<file path="src/rtl/gate_bus_pkg.sv">
// Shared definitions for the gated-bus reduction blocks: mode encodings and
// legal parameter ranges.
package gate_bus_pkg;

  localparam int unsigned MODE_W = 2;

  localparam logic [MODE_W-1:0] MODE_OR   = 2'b00;
  localparam logic [MODE_W-1:0] MODE_AND  = 2'b01;
  localparam logic [MODE_W-1:0] MODE_XOR  = 2'b10;
  localparam logic [MODE_W-1:0] MODE_RSVD = 2'b11;

  localparam int unsigned MIN_BITS   = 1;
  localparam int unsigned MAX_BITS   = 32;
  localparam int unsigned MIN_INPUTS = 2;
  localparam int unsigned MAX_INPUTS = 16;

endpackage

</file>
<file path="src/rtl/gate_bus_reduce_core.sv">
// Purely combinational N-input bitwise reduction (OR / AND / XOR) selected by
// a 2-bit mode; the reserved mode yields zero. Reusable by other gated-bus blocks.
module gate_bus_reduce_core
  import gate_bus_pkg::*;
#(
  parameter int unsigned NrOfBits   = 8,
  parameter int unsigned NrOfInputs = 5
) (
  input  logic [NrOfInputs*NrOfBits-1:0] buses,
  input  logic [MODE_W-1:0]              mode,
  output logic [NrOfBits-1:0]            result_c
);

  logic [NrOfBits-1:0] red_or;
  logic [NrOfBits-1:0] red_and;
  logic [NrOfBits-1:0] red_xor;

  // Fold every bus into the three candidate reductions.
  always_comb begin
    red_or  = '0;
    red_and = '1;
    red_xor = '0;
    for (int unsigned i = 0; i < NrOfInputs; i++) begin
      red_or  = red_or  | buses[i*NrOfBits +: NrOfBits];
      red_and = red_and & buses[i*NrOfBits +: NrOfBits];
      red_xor = red_xor ^ buses[i*NrOfBits +: NrOfBits];
    end
  end

  // Pick the reduction requested by the sample's mode.
  always_comb begin
    result_c = '0;
    case (mode)
      MODE_OR:  result_c = red_or;
      MODE_AND: result_c = red_and;
      MODE_XOR: result_c = red_xor;
      default:  result_c = '0;
    endcase
  end

endmodule

</file>
<file path="src/rtl/gate_bus_reduce_pipe.sv">
// Two-stage valid/ready gated bus reduction. Stage 1 captures the bubbled
// inputs with their mode; stage 2 registers the reduction.
// Optional feature macro: REDUCE_GATE_ACCUM_EN adds an OR-accumulator of
// handshaken results (acc_clear / acc_result ports).
module gate_bus_reduce_pipe
  import gate_bus_pkg::*;
#(
  parameter int unsigned           NrOfBits    = 8,
  parameter int unsigned           NrOfInputs  = 5,
  parameter logic [NrOfInputs-1:0] BubblesMask = '0
) (
  input  logic                           clock,
  input  logic                           reset,
  input  logic [NrOfInputs*NrOfBits-1:0] inputs,
  input  logic [MODE_W-1:0]              mode,
  input  logic                           in_valid,
  output logic                           in_ready,
  output logic [NrOfBits-1:0]            result,
  output logic                           out_valid,
`ifdef REDUCE_GATE_ACCUM_EN
  input  logic                           acc_clear,
  output logic [NrOfBits-1:0]            acc_result,
`endif
  input  logic                           out_ready
);

  localparam int unsigned BUS_W = NrOfInputs * NrOfBits;

  logic                advance;
  logic [BUS_W-1:0]    bubble_bus;
  logic [BUS_W-1:0]    s1_bus;
  logic [MODE_W-1:0]   s1_mode;
  logic                s1_valid;
  logic [NrOfBits-1:0] reduced_c;

  // Whole pipe moves together; it stalls only when a held result is refused.
  assign advance  = !out_valid || out_ready;
  assign in_ready = advance;

  // Expand the per-input bubble bit across that input's full bus width.
  always_comb begin
    bubble_bus = '0;
    for (int unsigned i = 0; i < NrOfInputs; i++) begin
      bubble_bus[i*NrOfBits +: NrOfBits] = {NrOfBits{BubblesMask[i]}};
    end
  end

  // Stage 1: capture inverted-as-needed buses together with their mode.
  always_ff @(posedge clock or posedge reset) begin
    if (reset) begin
      s1_valid <= 1'b0;
      s1_bus   <= '0;
      s1_mode  <= MODE_OR;
    end else if (advance) begin
      s1_valid <= in_valid;
      if (in_valid) begin
        s1_bus  <= inputs ^ bubble_bus;
        s1_mode <= mode;
      end
    end
  end

  gate_bus_reduce_core #(
    .NrOfBits   (NrOfBits),
    .NrOfInputs (NrOfInputs)
  ) u_core (
    .buses    (s1_bus),
    .mode     (s1_mode),
    .result_c (reduced_c)
  );

  // Stage 2: register the reduction; an empty stage 1 clocks a bubble through.
  always_ff @(posedge clock or posedge reset) begin
    if (reset) begin
      out_valid <= 1'b0;
      result    <= '0;
    end else if (advance) begin
      out_valid <= s1_valid;
      if (s1_valid) begin
        result <= reduced_c;
      end
    end
  end

`ifdef REDUCE_GATE_ACCUM_EN
  logic handshake;

  assign handshake = out_valid && out_ready;

  // Accumulate handshaken results; a clear with a handshake restarts from it.
  always_ff @(posedge clock or posedge reset) begin
    if (reset) begin
      acc_result <= '0;
    end else if (acc_clear && handshake) begin
      acc_result <= result;
    end else if (acc_clear) begin
      acc_result <= '0;
    end else if (handshake) begin
      acc_result <= acc_result | result;
    end
  end
`endif

endmodule

</file>
<file path="config.mk">
export PLATFORM = asap7
export DESIGN_NAME = gate_bus_reduce_pipe
export DESIGN_NICKNAME = d
export VERILOG_FILES = /design/src/rtl/gate_bus_pkg.sv /design/src/rtl/gate_bus_reduce_core.sv /design/src/rtl/gate_bus_reduce_pipe.sv
export SDC_FILE = /design/constraint.sdc
export NUM_CORES = 1
export LEC_CHECK = 0
export ABC_AREA = 1
export BUFFER_PORTS_ARGS = -buffer_cell BUFx2_ASAP7_75t_R
export CORE_UTILIZATION = 63
export CORNER = WC
export DETAILED_ROUTE_END_ITERATION = 10
export GPL_TIMING_DRIVEN = 0
export PLACE_DENSITY = 0.88
export SYNTH_ARGS = -nofsm -noshare
export SYNTH_HDL_FRONTEND = slang
export SYNTH_HIERARCHICAL = 1
export SYNTH_MINIMUM_KEEP_SIZE = 0
export SYNTH_SLANG_ARGS = --single-unit
</file>
<file path="constraint.sdc">
# times in ps, capacitances in fF
create_clock -name clock -period 860 [get_ports clock]
set_input_delay 86 -clock clock [delete_from_list [all_inputs] [get_ports clock]]
set_output_delay 86 -clock clock [all_outputs]
set_load 2 [all_outputs]
</file>
# Yosys cells after proc, flatten, opt, wreduce, memory -nomap -nowiden
# Cells that the tools add are included.
# W data, S select, Z words.
[totals] ff_bits=52 in_bits=46 output_inout_bits=10
[classes] eq_ne=2 muxes=1 bitwise=12 reduce_logical=5
[ops] op="$and A8 B8 Y8" count=4
[ops] op="$or A8 B8 Y8" count=4
[ops] op="$xor A8 B8 Y8" count=4
[ops] op="$pmux W8 S3" count=1
[ops] op="$reduce_and A2 Y1" count=2
[ops] op="$eq A2 B1 Y1 const B" count=1
[ops] op="$eq A2 B2 Y1 const B" count=1
[ops] op="$logic_not A2 Y1" count=1
[ops] op="$logic_not A1 Y1" count=1
[ops] op="$logic_or A1 B1 Y1" count=1

# Logic depth before layout (Yosys ltp)
# Gate-level depths: netlist (run 1).
[depth] word_depth=5 ltp_mapped=8 mapped_depth_nobuf=8

# Cells and area by module
# Netlist (run 1), hierarchy kept.
[by_module_without_submodules] module="gate_bus_reduce_pipe" instances=1 cells_per_inst=277 area_per_inst_um2=38.025 seq_area_each_um2=19.712
[by_module_without_submodules] module="gate_bus_reduce_core" instances=1 cells_per_inst=123 area_per_inst_um2=13.705 seq_area_each_um2=0.000

# Least setup slack after synthesis (run 1)
# No wires, ideal clock.
[synth_path] kind="reg-to-reg" start="register s1_mode[0]" end="register result[4]" setup_ps=39.5 arrival_time_ps=294.8 t_required_ps=820.5 slack_ps=525.7 stages_incl_launch_ff=9 path_cell_list="DFFASRHQNx1 -> INVx1 -> INVx3 -> NOR2x2 -> AND4x1 -> NOR2x1 -> OAI21x1 -> INVx1 -> OAI21x1"
[synth_between] elab_chain_cells=2 word_cells_on_any_way=4
[synth_lines] element="start, declared" line="gate_bus_reduce_pipe.sv:32" text="logic [MODE_W-1:0] s1_mode;"
[synth_lines] element="start signal, assigned" line="gate_bus_reduce_pipe.sv:58" text="s1_mode <= mode;"
[synth_lines] element="$eq A2 B2 Y1 (tied with other cells)" line="gate_bus_reduce_core.sv:33" text="case (mode)"
[synth_lines] element="$pmux W8 S3 *" line="gate_bus_reduce_core.sv:33"
[synth_lines] element="net reduced_c[4]" line="gate_bus_reduce_pipe.sv:34" text="logic [NrOfBits-1:0] reduced_c;"
[synth_lines] element="end signal, assigned" line="gate_bus_reduce_pipe.sv:80" text="result <= reduced_c;"
[synth_lines] element="end, declared" line="gate_bus_reduce_pipe.sv:18" text="output logic [NrOfBits-1:0] result,"
# The timed path passes the listed nets; every way through them passes the cells marked *.
# A chain may end at the register's enable or synchronous reset.

# Worst setup path in the final report (run 1)
[layout_path] start="register out_valid" end="output port in_ready"
[layout_between] elab_chain_cells=2
[layout_lines] element="start, declared" line="gate_bus_reduce_pipe.sv:19" text="output logic out_valid,"
[layout_lines] element="start signal, assigned" line="gate_bus_reduce_pipe.sv:78" text="out_valid <= s1_valid;"
[layout_lines] element="$logic_not A1 Y1" line="gate_bus_reduce_pipe.sv:37" text="assign advance = !out_valid || out_ready;"
[layout_lines] element="$logic_or A1 B1 Y1" line="gate_bus_reduce_pipe.sv:37"
[layout_lines] element="end, declared" line="gate_bus_reduce_pipe.sv:17" text="output logic in_ready,"
# Every way passes these cells.

==> reports/qor.txt, run 1 <==
Main combinational cell family by area after synthesis -> compound AO/OA/AOI/OAI gates
Fraction of layout cells with a size suffix above 1 -> 23.3%
Adder-cell share of the synthesized area -> 0%
# DRC -> 0
RR Endpoint -> result[4]$_DFFE_PP0P_
Gr usage total -> 9.40%
Die Ht -> 11.1 microns
Power density cells -> 3150 nW/um^2
Compound-Gate Fraction of Synth Area -> 28.4%
CTS tree -> built
Crit start category -> flip-flop
Design area -> 60.9 sq um
Final setup violating endpoints -> 0
First-pass GRT wire length -> 1.50 mm
Routed Wire Length -> 868 microns
Maxcap violations -> 0
Post-synthesis sequential area ratio -> 38.1%
Sw power -> 78.4 uW
Worst hold margin -> 9.17 ps
Most used flip-flop cell after synthesis -> DFFASRHQNx1
Min-delay src -> inputs[18]
Initial Utilization -> 64.4%
Crit path max fanout -> 6
YS warnings -> 33
Pins over their slew limit -> 0
Worst setup EP type -> output pin
Ports -> 56
Critical path startpoint -> out_valid$_DFFE_PP0P_
Clk slew on worst S/H paths -> 71 ps
Vias per inst -> 5.84
Die span in x -> 11.1 microns
Setup bufs post-CTS -> 0
Static Leak -> 0.526 uW
DIE AREA -> 122 sq um
Setup Skew -> 9.69 ps
Fin crit share -> 48.0%
Clock latency at the later pin of the worst-skew pair -> 87 ps
Final net count -> 560
Core Area -> 80.4 sq um
FFs w/ async S/R, synth -> 100%
Maximum vdd drop -> 1100 uV
Post-CTS Hold Buffers -> 0
Status -> finished clean
Synth Instances -> 400
Setup CP Type -> flip-flop to output pin
Final Hold Viols -> 0
Grt ovf -> 0
Post-cts resize count -> 0
Port bufs -> 55
Xor and xnor area share after synthesis -> 7.05%
GP Congestion -> 0.558
Fin Setup TNS -> 0 ps
Iter 0 DRT Violations -> 73
DR WL/cell -> 1.50 microns
Worst Tran Pin Value -> 149 ps
# fillers -> 441
Total number of vias -> 3,389
Synthesized area per cell -> 0.129 sq um
CTS Root Cell -> BUFx2
Placement Cell Area -> 60.2 sq um
Reg2Reg Setup Slack -> 491 ps
Pre-Repair DR Iteration Count -> 3
# diodes -> 0
Routed Antenna Nets -> 0
Crit path to -> in_ready
H-Tree Level Count -> 2
# rows -> 33
RSZ-0062 raised after global routing -> false
Cell variety after synth -> 23
Slew HR -> 53.4%
Synthesized area -> 51.7 sq um
Period minus WS final -> 413 ps
Sw Share -> 40.9%
Clock Path Buffers -> 2
HP Class -> input pin to flip-flop
Area growth from synthesis to layout -> 17.7%
Worst path required time -> 774 ps
R2R depth -> 8
Clk pwr share -> 13.7%
Int Power -> 113 uW
Peak Freq -> 2420 MHz
TritonCTS sink count -> 52
Seq cells post-synth -> 52
Simple-gate share of the synthesized area -> 13.4%
Number of global-route vias before repair -> 3,349
Comb pwr share -> 52.3%
CTS Buf Count -> 5
Reg2Reg Launch Point -> s1_mode[0]$_DFFE_PP0P_
Seq pwr share -> 34.0%
DP Wirelength -> 725 microns
Pin count of the biggest net entering global routing -> 29
WP data arrival -> 327 ps
==> logic make-up after synthesis <==
group | after synthesis
buffers and inverters | 133
other | 1
AND/OR/NAND/NOR | 66
XOR/XNOR | 22
AO/OA/AOI/OAI | 126
flip-flops | 52
==> metrics by stage <==
stage	utilization, %	std cells	total power (uW)	worst slack, ps
3_3_place_gp	74.5	572	164	447
5_1_grt	75.8	580	199	431
6_report	75.8	580	191	447
3_5_place_dp	75.0	573	167	501
4_1_cts	75.8	580	192	444
2_1_floorplan	-	451	152	526
==> state kept, by name, summed over array words and instances (netlist names) <==
| signal | cells |
|---|---|
| result | 8 |
| s1_bus | 40 |
| s1_mode | 2 |
| out_valid | 1 |
| s1_valid | 1 |
==> synth_stat cells, types with 3 or more instances <==
cell type | instances | area (sq um)
NOR2x2 | 3 | 0.437
XOR2x1 | 8 | 1.40
XOR2x2 | 14 | 2.25
AOI21x1 | 7 | 0.816
AND3x1 | 15 | 1.31
AND2x4 | 8 | 1.17
BUFx2 | 4 | 0.292
DFFASRHQNx1 | 52 | 19.7
INVx1 | 115 | 5.03
AND2x2 | 10 | 0.875
OAI21x1 | 119 | 13.9
BUFx6f | 4 | 0.583
NOR2x1 | 19 | 1.66
BUFx3 | 6 | 0.525
NOR3x1 | 6 | 0.962
==> cell usage in the layout, fill, tap and decap left out <==
cell type and n:
INVx2 2, OR2x2 2, NAND2x1 1, NOR2x1 19
TIEHIx1 52, AND2x2 10, AND4x1 1, BUFx6f 4
DFFASRHQNx1 52, AOI21x1 7, BUFx16f 1, INVx4 1
INVx1 114, AND3x1 15, NAND2x2 1, BUFx2 65
OAI21x1 119, BUFx3 6, AND2x4 8, NOR3x1 6
BUFx10 1, XOR2x2 14, INVx3 2, XOR2x1 8
NOR2x2 3
==> power groups by stage <==
stage          Sequential (uW)  Clock, uW  Combinational (uW)
3_3_place_gp              66.6          0                97.9
4_1_cts                   65.2       26.4                 100
6_report                  65.1       26.3                 100
3_5_place_dp              66.7          0                 100
2_1_floorplan             66.3          0                85.4
5_1_grt                   65.7       27.8                 106
==> worst max-delay path, stage by stage (launching register included) <==
cell and delay [ps]:
DFFASRHQNx1 129, NOR2x2 49, INVx2 27, BUFx2 37
==> worst min-delay path by stage <==
| stage | endpoint | slack, ps | cells after the start |
|---|---|---|---|
| after floorplan | s1_bus[19]$_DFFE_PP0P_ | 90 | 2 |
| after global placement | result[0]$_DFFE_PP0P_ | 94 | 3 |
| after detailed placement | result[6]$_DFFE_PP0P_ | 95 | 3 |
| after CTS | s1_bus[22]$_DFFE_PP0P_ | 10 | 3 |
| after global routing | s1_bus[22]$_DFFE_PP0P_ | 6 | 3 |
| final | s1_bus[18]$_DFFE_PP0P_ | 9 | 3 |
==> cell type report <==
cell class / count / area [sq um] / area share [%]
buffer: 14 / 1.40 / 2.30
tie: 52 / 2.27 / 3.74
tap: 66 / 1.92 / 3.16
timing repair buffer: 56 / 4.33 / 7.11
multi-input combinational: 214 / 25.3 / 41.5
inverter: 119 / 5.34 / 8.76
clock buffer: 7 / 0.642 / 1.05
sequential: 52 / 19.7 / 32.4
==> metal layers <==
| layer | vias to the layer above | track usage (%) | wire [microns] |
|---|---|---|---|
| M2 | 1808 | 21.1 | 313 |
| M1 | 1381 | - | - |
| M5 | 0 | 2.56 | 31 |
| M7 | - | 0 | 0 |
| M6 | 0 | 0 | 0 |
| M3 | 171 | 19.5 | 433 |
| M4 | 29 | 2.73 | 89 |
(Power assumes the default switching activity.)
==> run 2: changes to the inputs <==
Settings changed: ABC_AREA 1 to 0, CORE_UTILIZATION 63 to 52, PLACE_DENSITY 0.88 to 0.79.
Clock period 860 ps to 340 ps, I/O delays scaled along.
==> run 2 against run 1 <==
Net effect: worst setup slack got worse by 490 ps; critical path depth increased by 4; global-route usage increased by 0.93 points; critical path type is now flip-flop to flip-flop; clock skew about the same; register-to-register slack got worse by 530 ps; largest power group unchanged; via count increased by 4.4%; clock-buffer cell count increased by 1; clock power increased to 3.2 times the previous value; combinational power increased by 140%; sequential share of layout area decreased by 0.90 points; the run now ends with negative setup slack unresolved; die area increased by 2.9%.
==> reports/qor.txt, run 2 <==
Status -> complete, but fails checks
Violated checks -> negative setup slack
M2 Routed Length -> 327 microns (+4.5%)
CTS Root Cell -> BUFx2
DR WL/cell -> 1.67 microns (+11%)
WP data arrival -> 445 ps (+118 ps)
Final Hold Viols -> 0 (unchanged)
Synthesized area -> 44.2 sq um (-15%)
Synth area leader -> DFFASRHQNx1
Static Leak -> 0.588 uW (+12%)
CP max-delay cell -> DFFASRHQNx1
Die Ht -> 11.2 microns (+1.4%)
# diodes -> 0 (unchanged)
Hold Path Cell Cnt -> 5 (+2)
YS warnings -> 33 (unchanged)
Power density cells -> 8160 nW/um^2 (+160%)
First-pass GRT wire length -> 1.65 mm (+10%)
Ports -> 56 (unchanged)
Peak Freq -> 2610 MHz
Worst setup EP type -> flip-flop
Worst path required time -> 402 ps (-372 ps)
Critical path cell sequence -> INVx2, XNOR2x1, XNOR2x1, XNOR2x1, AO32x1, OR3x1, OA21x2
RR Endpoint -> result[6]$_DFFE_PP0P_
HP Class -> input pin to flip-flop
Largest Register -> s1_bus
Final setup violating endpoints -> 9 (+9)
Routed Antenna Nets -> 0 (unchanged)
Maximum vdd drop -> 3210 uV (+190%)
Grt ovf -> 0 (unchanged)
CTS Buf Count -> 5 (unchanged)
Worst path max stage delay -> 123 ps (-7 ps)
Post-synthesis sequential area ratio -> 44.6% (+6.5 points)
M3 routed WL -> 552 microns (+27%)
Most frequent cell after synthesis -> OA21x2
Setup Skew -> 9.68 ps (-0.00615 ps)
# DRC -> 0 (unchanged)
Top Registers -> s1_bus: 40 flops, result: 8 flops, s1_mode: 2 flops
Most used flip-flop cell after synthesis -> DFFASRHQNx1
Pre-Repair DR Iteration Count -> 4 (+1)
Routed Wire Length -> 1.01 mm (+17%)
Synthesized area per cell -> 0.141 sq um (+9.2%)
Most common cell after layout, fill and taps aside -> BUFx2
Slew HR -> 63.0% (+9.6 points)
Clock latency at the later pin of the worst-skew pair -> 88 ps (about the same)
GP Congestion -> 0.555 (-0.64%)
Iter 0 DRT Violations -> 56 (-23%)
Final Power -> 511 uW (+170%)
Maxcap violations -> 0 (unchanged)
Number of global-route vias before repair -> 3,607 (+7.7%)
Period minus WS final -> 383 ps
Final net count -> 587 (+4.8%)
H-Tree Level Count -> 2 (unchanged)
Seq cells post-synth -> 52 (unchanged)
Setup ws final -> -42.6 ps (-489 ps)
Core Area -> 81.8 sq um (+1.8%)
Area growth from synthesis to layout -> 41.6%
Die span in x -> 11.2 microns (+1.4%)
Clk slew on worst S/H paths -> 75 ps (+3 ps)
Crit path max fanout -> 2 (-4)
Cell variety after synth -> 19 (-17%)
CTS tree -> built
TritonCTS sink count -> 52 (unchanged)
Clock Path Buffers -> 2 (unchanged)
Fraction of layout cells with a size suffix above 1 -> 53.3% (+30 points)
Pins over their slew limit -> 0 (unchanged)
Fin crit share -> 113%
Design area -> 62.6 sq um (+2.8%)
Initial Utilization -> 54.1% (-10 points)
Synth area leaders -> DFFASRHQNx1 (45%), OA21x2 (13%), XNOR2x1 (9.5%)
Gr usage total -> 10.3% (+0.93 points)
DR WL M4 -> 102 microns (+15%)
Crit start category -> flip-flop
RSZ-0062 raised after global routing -> true
Post-synth top area share -> 44.6% (+6.5 points)
DP Wirelength -> 623 microns (-14%)
Hold EP -> out_valid$_DFFE_PP0P_
Synth Instances -> 313 (-22%)
Reg2Reg Launch Point -> s1_bus[14]$_DFFE_PP0P_
Port bufs -> 55 (unchanged)
Min-delay src -> out_ready
Reg2Reg Setup Slack -> -43 ps (-534 ps)
Worst Tran Pin Value -> 118 ps (-30.8 ps)
Most used cell, CP -> XNOR2x1
Top cells by count, synth -> OA21x2 (58), INVx1 (53), DFFASRHQNx1 (52)
# rows -> 33 (unchanged)
Setup CP Type -> flip-flop to flip-flop
Total number of vias -> 3,537 (+4.4%)
Commonest non-fill, non-tap cells in the layout -> BUFx2 (181), OA21x2 (58), DFFASRHQNx1 (52), TIEHIx1 (52), NAND2x1 (43)
Placement Cell Area -> 53.0 sq um (-12%)
R2R depth -> 7 (-1)
Max reg flops -> 40 (unchanged)
DIE AREA -> 126 sq um (+2.9%)
Pin count of the biggest net entering global routing -> 31 (+6.9%)
Vias per inst -> 5.82 (-0.44%)
FFs w/ async S/R, synth -> 100% (unchanged)
run 2: cell count changes after synthesis, moves of 10 or more:
cell / before / now
AND2x2: 10 / 0
AND3x1: 15 / 0
INVx1: 115 / 53
NAND2x1: 1 / 43
NOR2x1: 19 / 2
OA21x2: 0 / 58
OAI21x1: 119 / 2
OR3x1: 0 / 24
XNOR2x1: 0 / 24
XOR2x2: 14 / 0
run 2: kinds of logic after synthesis:
family / after synthesis / share of synthesized area, %
xor+xnor: 32 / 12.4
simple gates: 77 / 15.5
compound gates: 76 / 17.6
other cells: 1 / 0.0989
flops: 52 / 44.6
buf+inv: 75 / 9.83
run 2: area by class of cell:
cell class	instances	area (sq um)
multi-input cells	185	20.2
repair buffers	178	13.4
clock buffers	8	0.948
flip-flops and latches	52	19.7
inverters	55	2.83
fillers	384	19.2
well taps	66	1.92
tie cells	52	2.27
plain buffers	12	1.34
run 2: worst max-delay path: cells and delay by family, from the launching register on:
family | cells | cell delay (ps)
simple gates | 1 | 24
buf+inv | 1 | 27
flops | 1 | 123
compound gates | 2 | 68
xor+xnor | 3 | 114
run 2: worst max path at each step:
| stage | startpoint | end | cells after the start |
|---|---|---|---|
| global placement | s1_mode[1]$_DFFE_PP0P_ | result[0]$_DFFE_PP0P_ | 7 |
| global route | s1_bus[14]$_DFFE_PP0P_ | result[6]$_DFFE_PP0P_ | 7 |
| detailed placement | s1_mode[1]$_DFFE_PP0P_ | result[0]$_DFFE_PP0P_ | 7 |
| CTS | s1_bus[14]$_DFFE_PP0P_ | result[6]$_DFFE_PP0P_ | 7 |
| floorplan | s1_bus[38]$_DFFE_PP0P_ | result[6]$_DFFE_PP0P_ | 8 |
| finish | s1_bus[14]$_DFFE_PP0P_ | result[6]$_DFFE_PP0P_ | 7 |
run 2: power by group:
| part | internal, uW | total [uW] | switching [uW] |
|---|---|---|---|
| Clock | 39.1 | 84.1 | 45.0 |
| Sequential | 165 | 183 | 17.7 |
| Combinational | 134 | 243 | 109 |
| Total | 339 | 511 | 172 |
run 2: per-layer routing:
metal,track usage [%],share of wire [%]
M6,0,0
M2,21.0,32
M7,0,0
M3,24.0,54
M4,2.36,10
M5,2.51,3.2
run 2: timing repair:
item | 4_1_cts | 5_1_grt
setup endpoints to repair | 16 | 18
resized for setup | 13 | 1
hold buffers | 87 | 0
pin swaps | 21 | 17
setup buffers | 32 | 2
gates cloned | 1 | 0
hold endpoints to repair | 66 | 0
run 2: metrics by stage:
| stage | setup slack, ps | hold slack, ps | utilization [%] | instances | TNS, ps |
|---|---|---|---|---|---|
| 6_report | -42.6 | 6.37 | 76.6 | 608 | -261 |
| 5_1_grt | -52.9 | 5.65 | 76.6 | 608 | -349 |
| 4_1_cts | -46.4 | 4.47 | 76.3 | 606 | -259 |
| 3_5_place_dp | -86.2 | 69.0 | 64.8 | 486 | -659 |
| 3_3_place_gp | -83.8 | 74.2 | 64.3 | 485 | -1403 |
| 2_1_floorplan | -35.7 | 48.8 | - | 364 | -279 |
